[src/rtl/quotient_converter.sv]
// quotient_converter: on-the-fly radix-2 SRT quotient converter (Q/QM) with final remainder-sign correction
//   clk, rst (async, active-high)
//   start              clear Q/QM/digitCount and begin a conversion (also restarts a running one)
//   digitValid         SignSel/Non0 carry a digit {-1,0,+1} this cycle
//   SignSel, Non0      digit sign (1 = negative) and magnitude (0 = zero digit)
//   remNeg             final remainder negative, sampled in CORRECT
//   busy               high in CONVERT and CORRECT
//   done               one-cycle pulse, quotient valid
//   quotient           converted quotient, held until the next start or rst
//   digitCount         digits accepted so far
//   protocolErr        only with QCONV_PROTOCOL_ERR_EN: sticky flag for digitValid in IDLE/DONE
module quotient_converter #(
  parameter int parallelism = 32
) (
  input  logic                               clk,
  input  logic                               rst,
  input  logic                               start,
  input  logic                               digitValid,
  input  logic                               SignSel,
  input  logic                               Non0,
  input  logic                               remNeg,
  output logic                               busy,
  output logic                               done,
  output logic [parallelism-1:0]             quotient,
  output logic [$clog2(parallelism+1)-1:0]   digitCount
`ifdef QCONV_PROTOCOL_ERR_EN
  , output logic                             protocolErr
`endif
);
  localparam int CW = $clog2(parallelism+1);
  typedef enum logic [1:0] {IDLE, CONVERT, CORRECT, DONE} state_t;
  state_t state;
  logic [parallelism-1:0] q, qm, q_nxt, qm_nxt;
  logic pos, neg, last, stray;
  always_comb begin
    pos = Non0 & ~SignSel;
    neg = Non0 & SignSel;
    // -1 borrows from QM; 0 and +1 extend Q with the digit value
    q_nxt = neg ? {qm[parallelism-2:0], 1'b1} : {q[parallelism-2:0], Non0};
    // +1 makes QM = old Q shifted; 0 and -1 extend QM with (digit-1) mod 2
    qm_nxt = pos ? {q[parallelism-2:0], 1'b0} : {qm[parallelism-2:0], ~Non0};
    last = digitCount == CW'(parallelism - 1);
    stray = digitValid && (state == IDLE || state == DONE);
  end
  always_ff @(posedge clk or posedge rst) begin
    if (rst) begin
      state      <= IDLE;
      q          <= '0;
      qm         <= '1;
      quotient   <= '0;
      digitCount <= '0;
      busy       <= 1'b0;
      done       <= 1'b0;
    end else if (start) begin
      state      <= CONVERT;
      q          <= '0;
      qm         <= '1;
      digitCount <= '0;
      busy       <= 1'b1;
      done       <= 1'b0;
    end else begin
      case (state)
        CONVERT: if (digitValid) begin
          q          <= q_nxt;
          qm         <= qm_nxt;
          digitCount <= digitCount + CW'(1);
          state      <= last ? CORRECT : CONVERT;
        end
        CORRECT: begin
          quotient <= remNeg ? qm : q;
          busy     <= 1'b0;
          done     <= 1'b1;
          state    <= DONE;
        end
        DONE: begin
          done  <= 1'b0;
          state <= IDLE;
        end
        default: state <= IDLE;
      endcase
    end
  end
`ifdef QCONV_PROTOCOL_ERR_EN
  always_ff @(posedge clk or posedge rst) begin
    if (rst) protocolErr <= 1'b0;
    else protocolErr <= start ? 1'b0 : (protocolErr | stray);
  end
`else
  logic unused_stray;
  assign unused_stray = stray;
`endif
endmodule
[config.mk]
export PLATFORM = ihp-sg13g2
export DESIGN_NAME = quotient_converter
export DESIGN_NICKNAME = d
export VERILOG_FILES = /design/src/rtl/quotient_converter.sv
export SDC_FILE = /design/constraint.sdc
export NUM_CORES = 1
export LEC_CHECK = 0
export ABC_AREA = 1
export BUFFER_PORTS_ARGS = -buffer_cell sg13g2_buf_2
export CORE_ASPECT_RATIO = 1.1
export CORE_MARGIN = 20
export CORE_UTILIZATION = 54
export CTS_CLUSTER_DIAMETER = 150
export DETAILED_ROUTE_END_ITERATION = 16
export PLACE_DENSITY = 0.89
export SETUP_SLACK_MARGIN = 0.4
export SLEW_MARGIN = 0
export SYNTH_ARGS = -nofsm -noshare
export SYNTH_HDL_FRONTEND = slang
export SYNTH_SLANG_ARGS = --single-unit
[constraint.sdc]
create_clock -name clk -period 2.29 [get_ports clk]
set_clock_uncertainty 0.15 [all_clocks]
set_input_delay 0.229 -clock clk [delete_from_list [all_inputs] [get_ports clk]]
set_output_delay 0.229 -clock clk [all_outputs]
set_load 0.005 [all_outputs]
# Yosys cells after proc, flatten, opt, wreduce, memory -nomap -nowiden
# Cells that the tools add are included.
classes:
  add_sub_neg: 1
  eq_ne: 5
  muxes: 20
  bitwise_logic: 5
  n_reduce_logical: 6
op_table:
  columns: ["cell", "count"]
  rows:
  - ["32-bit two-way mux", 9]
  - ["6-bit two-way mux", 3]
  - ["6-bit by 1-bit adder with 6-bit output (second input constant)", 1]
  - ["6-bit by 5-bit equality test with 1-bit output (second input constant)", 1]
  - ["2-bit two-way mux", 3]
  - ["2-bit nonzero test", 3]
  - ["2-bit equality test (second input constant)", 2]
  - ["2-bit one-hot mux with 2 select lines", 1]
  - ["2-bit AND reduction", 2]
  - ["1-bit two-way mux", 3]
  - ["3-bit != test (second input constant)", 1]
  - ["1-bit inverter", 3]
  - ["3-bit nonzero test", 1]
  - ["1-bit bitwise AND", 2]
  - ["2-bit by 1-bit equality test with 1-bit output (second input constant)", 1]
  - ["1-bit one-hot mux with 2 select lines", 1]
totals:
  ff_bits: 106
  in_bits: 7
  out_inout_bits: 40
  elab_cells: 44

# Depth between registers and ports, before layout
# Gate-level depths: netlist of the first run.
depth:
  word_depth: 6
  ltp_mapped: 8
  ltp_nobuf: 6

# Least setup slack after synthesis of the first run
# OpenSTA, ideal clock, no wires.
synth_timing:
  path_kind: "input to register"
  from: "in digitValid"
  to: "reg qm[2]"
  arrival_time_ns: 0.742
  path_slack_ns: 1.271
  cell_stages: 7
  cell_sequence: "nand3_1 > buf_4 > nor2_2 > buf_8 > buf_16 > nand2_2 > o21ai_1"
synth_between:
  elab_chain_len: 2
synth_lines:
  columns: ["item", "line", "rtl"]
  rows:
  - ["from (decl)", "18", "input logic digitValid,"]
  - ["2-bit nonzero test (no source line)", null, null]
  - ["2-bit AND reduction (no source line)", null, null]
  - ["to (signal assigned)", "65", "qm <= qm_nxt;"]
  - ["to (decl)", "33", "logic [parallelism-1:0] q, qm, q_nxt, qm_nxt;"]
# Every way passes these cells.
# A chain may end at the register's enable or synchronous reset.

# Worst setup path in the final report of the first run
layout_timing:
  from: "in digitValid"
  to: "reg q[5]"
layout_between:
  elab_chain_len: 2
layout_lines:
  columns: ["item", "line", "rtl"]
  rows:
  - ["2-bit nonzero test (no source line)", null, null]
  - ["2-bit AND reduction (no source line)", null, null]
  - ["to (signal assigned)", "64", "q <= q_nxt;"]
  - ["to (decl)", "33", null]
# Every way passes these cells.

==> out/results.tsv, run 1 <==
stage	metric	value	unit
status	run status	complete, but fails checks	
synth	nets in the synthesized netlist	652	
synth	cell with the most instances after synthesis	sg13g2_o21ai_1	
synth	Yosys top cell area share	0.515	
route	vias per std cell	6.12	
worst_setup_path	worst-path fanout max	8	
synth	Seq cells post-synth	106	
clock_network	maximum buffer depth of the clock tree	2	
global_routing	gr ovfl total	0	
clock_network	CTS buffer count	17	
layout	area added between synthesis and finish	10.1	%
pwr	proportion of power drawn by flip-flops and latches	0.587	
global_routing	Total GRT Usage	0.0776	
worst_setup_path	type of the worst setup path	in -> reg	
status	violations in the final reports	fanout limit	
timing	Final TNS setup	0	ps
timing	pins over their fanout limit	1	
route	DRC violations left	0	
synth	count of unique library cells instantiated by Yosys	20	
global_routing	global-route wire length before repair	28300	µm
floorplan	tap cell count	0	
run	max capacitance violation total	0	
layout	Final #Nets	754	
synth	multiplexer share of the synthesized area	0	
synth	warnings from Yosys	1	
floorplan	full die area	0.0312	mm²
clock_network	post-cts sizing count	0	
synth	register area share after synthesis	0.515	
route	Metal2 Routed Length	9730	µm
synth	Mapped Cells	645	
worst_setup_path	Critical Path End Type	flop	
worst_setup_path	startpoint types	primary input	
timing	transition time at the pin with the least slew margin	272	ps
clock_network	TritonCTS Sinks	106	
pwr	net switching power	0.000772	W
global_routing	maximum number of pins on one net before global-route repair	17	
synth	Cell Area, Synth	0.0101	mm²
route	initial detailed-routing violation count	234	
pwr	Tot Pwr	0.00454	W
synth	Synth area leaders	sg13g2_dfrbpq_1, sg13g2_o21ai_1, sg13g2_nand2_1, sg13g2_nand2_2, sg13g2_inv_1	
layout	Final Non-Filler Cells	751	
timing	Worst Setup Slack, final	578	ps
worst_setup_path	launching point of the worst reg2reg path	state[0]$_DFFE_PP0P_	
clock_network	H-tree lvl count	4	
route	DR WL/cell	23.1	µm
pwr	internal power	0.00377	W
placed_design	Detailed Place HPWL	12500	µm
floorplan	effective utilization at floorplan	0.555	
synth	main combinational cell family by area after synthesis	simple AND/OR/NAND/NOR gates	
timing	relative slew slack	0.892	
clock_network	CTS tree	built	
worst_setup_path	Worst Path Required	2300	ps
worst_setup_path	signal arrival time at the worst endpoint	1720	ps
layout	share of post-route cells with drive strength above 1	0.178	
placed_design	quantity of I/O buffers inserted on ports	46	
clock_network	post-CTS clock slew at the launch and capture registers of the worst setup and hold paths	30	ps
floorplan	Site Rows	37	
timing	RSZ-0062 raised after global routing	no	
pwr	fraction of power consumed by the clock network	0.349	
route	1st-pass router iterations	4	
worst_setup_path	R2R cell count	6	
route	Metal4 WL post-DR	902	µm
pwr	share of power burned in combinational logic	0.065	
floorplan	total I/O pin count	47	
synth	average cell area after synthesis	15.6	µm²
floorplan	core box area	0.0182	mm²
timing	Highest Clock Rate	584	MHz
clock_network	clock root buffer	sg13g2_buf_8	
timing	post-layout min period	1710	ps
placed_design	DP Worst Slack	690	ps
route	total length of routed Metal3 wires	6690	µm
route	Final Routed Wirelength	17300	µm
floorplan	height of the die	183	µm
min_path	worst min path class	in -> async	
route	number of nets still failing antenna checks after routing	0	
worst_setup_path	Register-to-Register Setup Slack	670	ps
layout	final instance area	0.0111	mm²
placed_design	Post-DP Area	0.0103	mm²
synth	main flop type after synthesis	sg13g2_dfrbpq_1	
pwr	power per standard cell area	409	mW/mm²
placed_design	routability congestion estimate	0.473	
pwr	reported leakage power	518	nW
pwr	highest ir drop seen on vdd	7590	µV
floorplan	horizontal extent of the die	170	µm
global_routing	via count of the first global-routing pass	4475	
route	total via count after detailed routing	4596	
synth	simple logic cell fraction of the synthesized area	0.188	
synth	synth cell count leaders	sg13g2_o21ai_1, sg13g2_nand2_1, sg13g2_dfrbpq_1	
timing	final max-slew violation count	0	
worst_setup_path	Reg-to-Reg End	q[5]$_DFFE_PP0P_	
timing	hold violation total from the final report	0	
timing	final count of negative-setup-slack endpoints	0	
synth	library cell occupying the most area in the post-synthesis netlist	sg13g2_dfrbpq_1	
placed_design	cell count after placement	725	
timing	period utilization	0.748	
clock_network	post-CTS repair timing setup buffer count	0	
layout	Inserted Diodes	0	
global_routing	antenna violations before repair	0	
synth	complex-gate fraction of the synthesized area	0.175	
synth	xor-xnor portion of the synthesized cell area	0	
pwr	switching power share of the total	0.170	
clock_network	Skew-Pair Late Insertion Delay	290	ps
area by class of cell:
type / instances / area, µm²
Inverter: 75 / 425
Sequential cell: 106 / 5190
Clock buffer: 17 / 749
Clock inverter: 6 / 32.7
Multi-Input combinational cell: 420 / 3670
Fill cell: 903 / 7080
Timing Repair Buffer: 127 / 1040
stage by stage:
step	hold WS [ps]	util
floorplan	126	-
global placement	140	0.565
detailed placement	141	0.565
CTS	39.5	0.611
global route	39.1	0.611
finish	57.7	0.611
cell families (layout without fill, tap and decap cells):
logic type / count (synthesis) / count (layout)
DFF: 106 / 106
AOI/OAI and AO/OA: 195 / 195
buffers and inverters: 119 / 225
and+or+nand+nor: 225 / 225
flip-flops by register name, summed over array words and instances (netlist names):
register,count
busy,1
done,1
digitCount,6
quotient,32
q,32
qm,32
state,2
layout by cell type (no fill, tap or decap):
cell and n:
sg13g2_nor3_2 2, sg13g2_inv_8 1, sg13g2_buf_16 16, sg13g2_dfrbpq_1 106
sg13g2_inv_1 78, sg13g2_nand2b_1 2, sg13g2_dlygate4sd3_1 3, sg13g2_nor2_2 1
sg13g2_nand2_1 107, sg13g2_nand2_2 61, sg13g2_nor2_1 40, sg13g2_nand3_1 5
sg13g2_and2_1 1, sg13g2_buf_1 74, sg13g2_o21ai_1 161, sg13g2_buf_2 50
sg13g2_nor3_1 6, sg13g2_inv_2 2, sg13g2_buf_8 1, sg13g2_a21oi_1 34
worst max-delay path, cell delays in order:
cell                  delay (ps)
sg13g2_dlygate4sd3_1         360
sg13g2_buf_2                  80
sg13g2_nand3_1               240
sg13g2_nor2_2                180
sg13g2_buf_1                 220
sg13g2_buf_1                 260
sg13g2_nand2_2                90
sg13g2_o21ai_1                50
how the worst max path moves through the flow:
stage | slack, ps | depth (start not counted) | startpoint | to
global route | 510 | 8 | digitValid | q[5]$_DFFE_PP0P_
floorplan | 780 | 1 | rst | busy$_DFFE_PP0P_
CTS | 600 | 8 | digitValid | q[5]$_DFFE_PP0P_
detailed placement | 690 | 7 | digitValid | q[9]$_DFFE_PP0P_
finish | 580 | 8 | digitValid | q[5]$_DFFE_PP0P_
global placement | 750 | 7 | digitValid | qm[4]$_DFFE_PP1P_
per-layer routing:
layer   track usage  share of wire  up-vias
Metal5            0              0        -
Metal4      0.00160          0.052        0
Metal3        0.103           0.39      184
Metal2        0.220           0.56     2048
Metal1            -              -     2364
power groups by stage:
stage          Clock, W  Combinational (W)  Sequential [W]
3_3_place_gp          0           0.000273         0.00268
4_1_cts         0.00160           0.000294         0.00266
3_5_place_dp          0           0.000286         0.00268
2_1_floorplan         0           0.000229         0.00267
5_1_grt         0.00166           0.000331         0.00267
6_report        0.00158           0.000294         0.00266
timing repair:
action	in CTS	in global routing
endpoints found under the hold margin	6	0
hold buffers	3	0
endpoints found under the setup margin	0	0
No activity file was read; power rests on OpenSTA's default activity.
==> inputs of run 2 (changes only) <==
--- a/config.mk
+++ b/config.mk
@@ -5,14 +5,14 @@
 export SDC_FILE = /design/constraint.sdc
 export NUM_CORES = 1
 export LEC_CHECK = 0
-export ABC_AREA = 1
+export ABC_AREA = 0
 export BUFFER_PORTS_ARGS = -buffer_cell sg13g2_buf_2
 export CORE_ASPECT_RATIO = 1.1
 export CORE_MARGIN = 20
-export CORE_UTILIZATION = 54
+export CORE_UTILIZATION = 55
 export CTS_CLUSTER_DIAMETER = 150
 export DETAILED_ROUTE_END_ITERATION = 16
-export PLACE_DENSITY = 0.89
+export PLACE_DENSITY = 0.87
 export SETUP_SLACK_MARGIN = 0.4
 export SLEW_MARGIN = 0
 export SYNTH_ARGS = -nofsm -noshare
==> constraint.sdc (replaced) <==
create_clock -name clk -period 1.6 [get_ports clk]
set_clock_uncertainty 0.15 [all_clocks]
set_input_delay 0.16 -clock clk [delete_from_list [all_inputs] [get_ports clk]]
set_output_delay 0.16 -clock clk [all_outputs]
set_load 0.005 [all_outputs]
==> out/results.tsv, run 2 <==
stage	metric	value	unit	change
worst_setup_path	startpoint types	flop		
clock_network	CTS buffer count	17		unchanged
placed_design	quantity of I/O buffers inserted on ports	46		unchanged
worst_setup_path	type of the worst setup path	reg -> reg		
layout	area added between synthesis and finish	15.4	%	
clock_network	CTS tree	built		
worst_setup_path	critical path's top delay family	buffers and inverters		
pwr	highest ir drop seen on vdd	5830	µV	-23%
route	DRC violations left	0		unchanged
route	vias per std cell	6.84		+12%
global_routing	maximum number of pins on one net before global-route repair	17		unchanged
min_path	worst min path class	in -> async		
synth	count of unique library cells instantiated by Yosys	23		+15%
route	total via count after detailed routing	4509		-1.9%
synth	Cell Area, Synth	0.0102	mm²	+0.74%
worst_setup_path	signal arrival time at the worst endpoint	1220	ps	-500 ps
pwr	reported leakage power	486	nW	-6.3%
timing	transition time at the pin with the least slew margin	324	ps	+52.1 ps
synth	Synth area leaders	sg13g2_dfrbpq_1, sg13g2_mux2_1, sg13g2_nand3b_1, sg13g2_o21ai_1, sg13g2_buf_8		
synth	warnings from Yosys	1		unchanged
route	number of nets still failing antenna checks after routing	0		unchanged
clock_network	maximum buffer depth of the clock tree	2		unchanged
worst_setup_path	ordered list of cells on the worst path	nand3b_1, buf_4, buf_8, buf_2, buf_8, nand3b_1, o21ai_1		
synth	multiplexer share of the synthesized area	0.118		+0.118
status	run status	complete, but fails checks		
floorplan	height of the die	183	µm	-0.43%
clock_network	clock root buffer	sg13g2_buf_8		
floorplan	tap cell count	0		unchanged
layout	highest-count cells in the layout ignoring fill and taps	sg13g2_o21ai_1, sg13g2_dfrbpq_1, sg13g2_nand3b_1		
global_routing	Total GRT Usage	0.0837		+0.00602
run	max capacitance violation total	0		unchanged
status	violations in the final reports	fanout limit		
synth	xor-xnor portion of the synthesized cell area	0.00143		+0.00143
placed_design	Detailed Place HPWL	13300	µm	+6.4%
layout	post-route core utilization	0.650		+0.0389
timing	hold violation total from the final report	0		unchanged
layout	most common cell after layout, fill and taps aside	sg13g2_o21ai_1		
route	initial detailed-routing violation count	277		+18%
worst_setup_path	crit-path max cell delay	200	ps	-160 ps
synth	average cell area after synthesis	18.6	µm²	+19%
floorplan	core box area	0.0181	mm²	-0.74%
synth	cell with the most instances after synthesis	sg13g2_o21ai_1		
layout	share of post-route cells with drive strength above 1	0.156		-0.0221
clock_network	H-tree lvl count	4		unchanged
synth	nets in the synthesized netlist	554		-15%
synth	main combinational cell family by area after synthesis	simple AND/OR/NAND/NOR gates		
timing	post-layout min period	1210	ps	
worst_setup_path	launching point of the worst reg2reg path	state[1]$_DFFE_PP0P_		
timing	final count of negative-setup-slack endpoints	0		unchanged
worst_setup_path	worst-path fanout max	8		unchanged
global_routing	gr ovfl total	0		unchanged
floorplan	Site Rows	37		unchanged
global_routing	antenna violations before repair	0		unchanged
placed_design	routability congestion estimate	0.498		+5.5%
synth	simple logic cell fraction of the synthesized area	0.167		-0.0217
floorplan	effective utilization at floorplan	0.563		+0.00824
timing	relative slew slack	0.871		-0.0208
floorplan	horizontal extent of the die	170	µm	-0.42%
floorplan	full die area	0.0310	mm²	-0.85%
route	1st-pass router iterations	4		unchanged
synth	Mapped Cells	547		-15%
synth	Seq cells post-synth	106		unchanged
timing	pins over their fanout limit	1		unchanged
layout	Final #Nets	662		-12%
floorplan	total I/O pin count	47		unchanged
global_routing	global-route wire length before repair	29900	µm	+5.6%
pwr	power per standard cell area	563	mW/mm²	+38%
worst_setup_path	Critical path buffers and inverters	4		unchanged
worst_setup_path	Critical Path End Type	flop		
synth	library cell occupying the most area in the post-synthesis netlist	sg13g2_dfrbpq_1		
placed_design	cell count after placement	630		-13%
timing	period utilization	0.758		
timing	final worst hold slack	47.9	ps	-9.78 ps
synth	synth cell count leaders	sg13g2_o21ai_1, sg13g2_dfrbpq_1, sg13g2_nand3b_1		
layout	top flop regs	q: 32 flops, qm: 32 flops, quotient: 32 flops		
layout	count of filler cells inserted in the layout	832		-7.9%
route	Final Routed Wirelength	18900	µm	+9.2%
timing	Final TNS setup	0	ps	unchanged
clock_network	Skew-Pair Late Insertion Delay	300	ps	about the same
timing	final max-slew violation count	0		unchanged
worst_setup_path	Worst Path Required	1600	ps	-700 ps
route	DR WL/cell	28.7	µm	+24%
clock_network	post-CTS clock slew at the launch and capture registers of the worst setup and hold paths	30	ps	about the same
layout	Final Non-Filler Cells	659		-12%
clock_network	TritonCTS Sinks	106		unchanged
worst_setup_path	Slowest-stage cell, CP	sg13g2_dfrbpq_2		
global_routing	via count of the first global-routing pass	4433		-0.94%
synth	main flop type after synthesis	sg13g2_dfrbpq_1		
synth	register area share after synthesis	0.511		-0.00377
synth	complex-gate fraction of the synthesized area	0.122		-0.0536
timing	RSZ-0062 raised after global routing	yes		
timing	Highest Clock Rate	824	MHz	
layout	Inserted Diodes	0		unchanged
worst_setup_path	launch point of the critical path	state[1]$_DFFE_PP0P_		
synth	Yosys top cell area share	0.511		-0.00377
==> run 2: changes by cell type after synthesis, sizes merged, moves of 2 or more <==
cell	previous run	this run
nand2	168	4
nand3b	0	89
mux2	0	66
inv	75	34
o21ai	161	121
nor2	41	10
nand2b	2	27
a21oi	34	14
buf	44	52
nor3	8	1
nand3	5	9
or3	0	4
nor2b	0	3
or2	0	2
==> run 2: worst paths after layout <==
check,end,slack (ps),cells past startpoint
max,qm[21]$_DFFE_PP1P_,390,7
min,qm[29]$_DFFE_PP1P_,50,3
max reg2reg,qm[21]$_DFFE_PP1P_,390,7
min reg2reg,q[31]$_DFFE_PP0P_,150,2
max in group asynchronous,q[0]$_DFFE_PP0P_,850,4
min in group clk,qm[0]$_DFFE_PP1P_,50,3
==> run 2: final cells by class <==
type	count	area, µm²	area share
sequential	106	5190	0.443
multi-input combinational	355	4160	0.355
timing repair buffer	141	1400	0.119
clock buffer	17	749	0.0639
inverter	34	191	0.0162
clock inverter	6	32.7	0.00278
==> run 2: worst min-delay path, cell delays in order <==
cell and delay, ps:
sg13g2_buf_2 70, sg13g2_inv_4 40, sg13g2_buf_2 110
==> run 2: metrics by stage <==
| stage | total power, W | worst slack (ps) | cell area, µm² |
|---|---|---|---|
| 6_report | 0.00660 | 387 | 11700 |
| 5_1_grt | 0.00677 | 345 | 11700 |
| 4_1_cts | 0.00660 | 358 | 11500 |
| 3_5_place_dp | 0.00431 | 202 | 10700 |
| 3_3_place_gp | 0.00429 | 267 | 10700 |
| 2_1_floorplan | 0.00417 | 594 | 10200 |
==> run 2: power breakdown <==
part / switching, W / internal [W]
combinational: 0.000263 / 0.000259
sequential: 0.0000731 / 0.00374
clock: 0.000760 / 0.00151
total: 0.00110 / 0.00550
==> run 2: per-layer routing <==
layer   track usage  share of wire  routed length [µm]
Metal2        0.229           0.54               10300
Metal3        0.118           0.41                7810
Metal4     0.000736          0.044                 838
Metal5            0              0                   0
==> run 2: cells by family after synthesis <==
| group | Yosys count |
|---|---|
| AND/OR/NAND/NOR | 152 |
| AO/OA/AOI/OAI | 136 |
| flip-flops | 106 |
| buffers and inverters | 86 |
| multiplexers | 66 |
| XOR/XNOR | 1 |
==> run 2: repair_timing <==
| item | 4_1_cts | 5_1_grt |
|---|---|---|
| gates resized for setup | 20 | 29 |
| endpoints found under the hold margin | 4 | 0 |
| hold buffers | 2 | 0 |
| setup buffers | 2 | 2 |
| pin swaps | 1 | 5 |
| endpoints found under the setup margin | 74 | 69 |
==> inputs of run 3 (changes only) <==
--- a/config.mk
+++ b/config.mk
@@ -9,10 +9,10 @@
 export BUFFER_PORTS_ARGS = -buffer_cell sg13g2_buf_2
 export CORE_ASPECT_RATIO = 1.1
 export CORE_MARGIN = 20
-export CORE_UTILIZATION = 55
+export CORE_UTILIZATION = 54
 export CTS_CLUSTER_DIAMETER = 150
 export DETAILED_ROUTE_END_ITERATION = 16
-export PLACE_DENSITY = 0.87
+export PLACE_DENSITY = 0.89
 export SETUP_SLACK_MARGIN = 0.4
 export SLEW_MARGIN = 0
 export SYNTH_ARGS = -nofsm -noshare
==> constraint.sdc (replaced) <==
create_clock -name clk -period 1 [get_ports clk]
set_clock_uncertainty 0.15 [all_clocks]
set_input_delay 0.1 -clock clk [delete_from_list [all_inputs] [get_ports clk]]
set_output_delay 0.1 -clock clk [all_outputs]
set_load 0.005 [all_outputs]
==> out/results.tsv, run 3 (synthesis gave the netlist of run 2 again) <==
stage	metric	value	unit	change
worst_setup_path	startpoint types	flop		
floorplan	horizontal extent of the die	171	µm	+0.70%
layout	most common cell after layout, fill and taps aside	sg13g2_o21ai_1		
worst_setup_path	worst-path fanout max	8		unchanged
timing	final max-slew violation count	0		unchanged
timing	Worst Setup Slack, final	-197	ps	-584 ps
layout	Final #Nets	744		+12%
timing	final count of negative-setup-slack endpoints	106		+106
timing	period utilization	1.20		+0.439
global_routing	via count of the first global-routing pass	4895		+10%
clock_network	clock root buffer	sg13g2_buf_8		
route	initial detailed-routing violation count	388		+40%
route	total via count after detailed routing	5008		+11%
run	max capacitance violation total	0		unchanged
route	Final Routed Wirelength	22700	µm	+20%
status	violations in the final reports	hold timing, fanout limit, setup timing		
status	run status	complete, but fails checks		
clock_network	CTS tree	built		
floorplan	full die area	0.0314	mm²	+1.4%
layout	final instance area	0.0133	mm²	+13%
pwr	power per standard cell area	828	mW/mm²	+47%
timing	RSZ-0062 raised after global routing	yes		
placed_design	Detailed Place HPWL	14200	µm	+6.3%
clock_network	post-CTS clock slew at the launch and capture registers of the worst setup and hold paths	30	ps	about the same
global_routing	global-route wire length before repair	34200	µm	+14%
layout	highest-count cells in the layout ignoring fill and taps	sg13g2_o21ai_1, sg13g2_buf_1, sg13g2_dfrbpq_1		
clock_network	CTS buffer count	17		unchanged
worst_setup_path	type of the worst setup path	reg -> reg		
layout	share of post-route cells with drive strength above 1	0.235		+0.0784
layout	count of filler cells inserted in the layout	693		-17%
clock_network	H-tree lvl count	4		unchanged
floorplan	Site Rows	37		unchanged
pwr	highest ir drop seen on vdd	11900	µV	+100%
timing	relative slew slack	0.912		+0.0414
layout	area added between synthesis and finish	30.4	%	
route	DR WL/cell	30.2	µm	+5.3%
layout	Inserted Diodes	0		unchanged
placed_design	DP Worst Slack	-153	ps	-355 ps
timing	Highest Clock Rate	835	MHz	+1.3%
route	vias per std cell	6.68		-2.4%
clock_network	Skew-Pair Late Insertion Delay	300	ps	about the same
placed_design	routability congestion estimate	0.498		about the same
min_path	worst min path class	in -> reg		
timing	final worst hold slack	-51.5	ps	-99.4 ps
clock_network	TritonCTS Sinks	106		unchanged
floorplan	height of the die	184	µm	+0.72%
floorplan	effective utilization at floorplan	0.557		-0.00621
floorplan	total I/O pin count	47		unchanged
timing	pins over their fanout limit	1		unchanged
timing	transition time at the pin with the least slew margin	220	ps	-104 ps
pwr	reported leakage power	451	nW	-7.1%
route	number of nets still failing antenna checks after routing	0		unchanged
floorplan	core box area	0.0183	mm²	+1.1%
global_routing	maximum number of pins on one net before global-route repair	17		unchanged
global_routing	antenna violations before repair	0		unchanged
timing	post-layout min period	1200	ps	-15.8 ps
timing	Final TNS setup	-12970	ps	-12970 ps
global_routing	Total GRT Usage	0.0961		+0.0124
clock_network	maximum buffer depth of the clock tree	2		unchanged
worst_setup_path	Critical Path End Type	flop		
placed_design	quantity of I/O buffers inserted on ports	46		unchanged
route	1st-pass router iterations	4		unchanged
worst_setup_path	signal arrival time at the worst endpoint	1230	ps	about the same
worst_setup_path	Worst Path Required	1030	ps	-570 ps
floorplan	tap cell count	0		unchanged
timing	hold violation total from the final report	9		+9
route	DRC violations left	0		unchanged
layout	top flop regs	q: 32 flops, qm: 32 flops, quotient: 32 flops		
placed_design	Post-DP Area	0.0112	mm²	+5.6%
global_routing	gr ovfl total	0		unchanged
[run 3: path summary, 6_finish.rpt]
check / to / cells past startpoint / slack (ps) / startpoint
max in group asynchronous: quotient[5]$_DFFE_PP0P_ / 4 / 480 / rst
worst min register to register: qm[31]$_DFFE_PP1P_ / 2 / 160 / qm[31]$_DFFE_PP1P_
worst max register to register: quotient[5]$_DFFE_PP0P_ / 7 / -200 / state[1]$_DFFE_PP0P_
min in group asynchronous: q[8]$_DFFE_PP0P_ / 3 / -10 / rst
worst max-delay path: quotient[5]$_DFFE_PP0P_ / 7 / -200 / state[1]$_DFFE_PP0P_
worst min-delay path: qm[25]$_DFFE_PP1P_ / 3 / -50 / start
[run 3: power by group]
part / total (W) / switching [W] / internal (W)
logic: 0.00107 / 0.000501 / 0.000566
registers: 0.00610 / 0.000118 / 0.00598
clock network: 0.00380 / 0.00129 / 0.00251
total: 0.0110 / 0.00191 / 0.00906
[run 3: metal layers]
metal   part of all wire  vias to the layer above  track usage  wire [µm]
Metal5                 0                        -            0          0
Metal4             0.078                        0      0.00652       1770
Metal3              0.38                      271        0.128       8580
Metal2              0.54                     2352        0.267      12300
Metal1                 -                     2385            -          -
[run 3: timing repair]
| action | in CTS | in global routing |
|---|---|---|
| endpoints found under the setup margin | 146 | 146 |
| setup buffers | 48 | 19 |
| resized for setup | 59 | 22 |
| gates cloned | 0 | 0 |
| pin swaps | 62 | 13 |
| endpoints found under the hold margin | 12 | 12 |
[run 3: cell type report]
cell class / count / area [µm²] / share of cell area
repair buffers: 223 / 2760 / 0.209
clock buffers: 26 / 815 / 0.0615
clock inverters: 6 / 32.7 / 0.00246
inverters: 34 / 214 / 0.0162
multi-input cells: 355 / 4210 / 0.318
flip-flops and latches: 106 / 5220 / 0.394
[run 3: stage by stage]
| stage | instances | util | total power [W] |
|---|---|---|---|
| floorplan | 547 | - | 0.00671 |
| global placement | 651 | 0.616 | 0.00697 |
| detailed placement | 651 | 0.616 | 0.00702 |
| CTS | 731 | 0.708 | 0.0109 |
| global route | 750 | 0.726 | 0.0112 |
| finish | 750 | 0.726 | 0.0110 |
[run 3: critical path: stages (launching register included)]
cell,delay [ps]
sg13g2_dfrbpq_2,190
sg13g2_buf_1,90
sg13g2_nand2b_1,110
sg13g2_nor2_2,100
sg13g2_buf_2,110
sg13g2_buf_8,90
sg13g2_buf_16,80
sg13g2_mux2_1,160
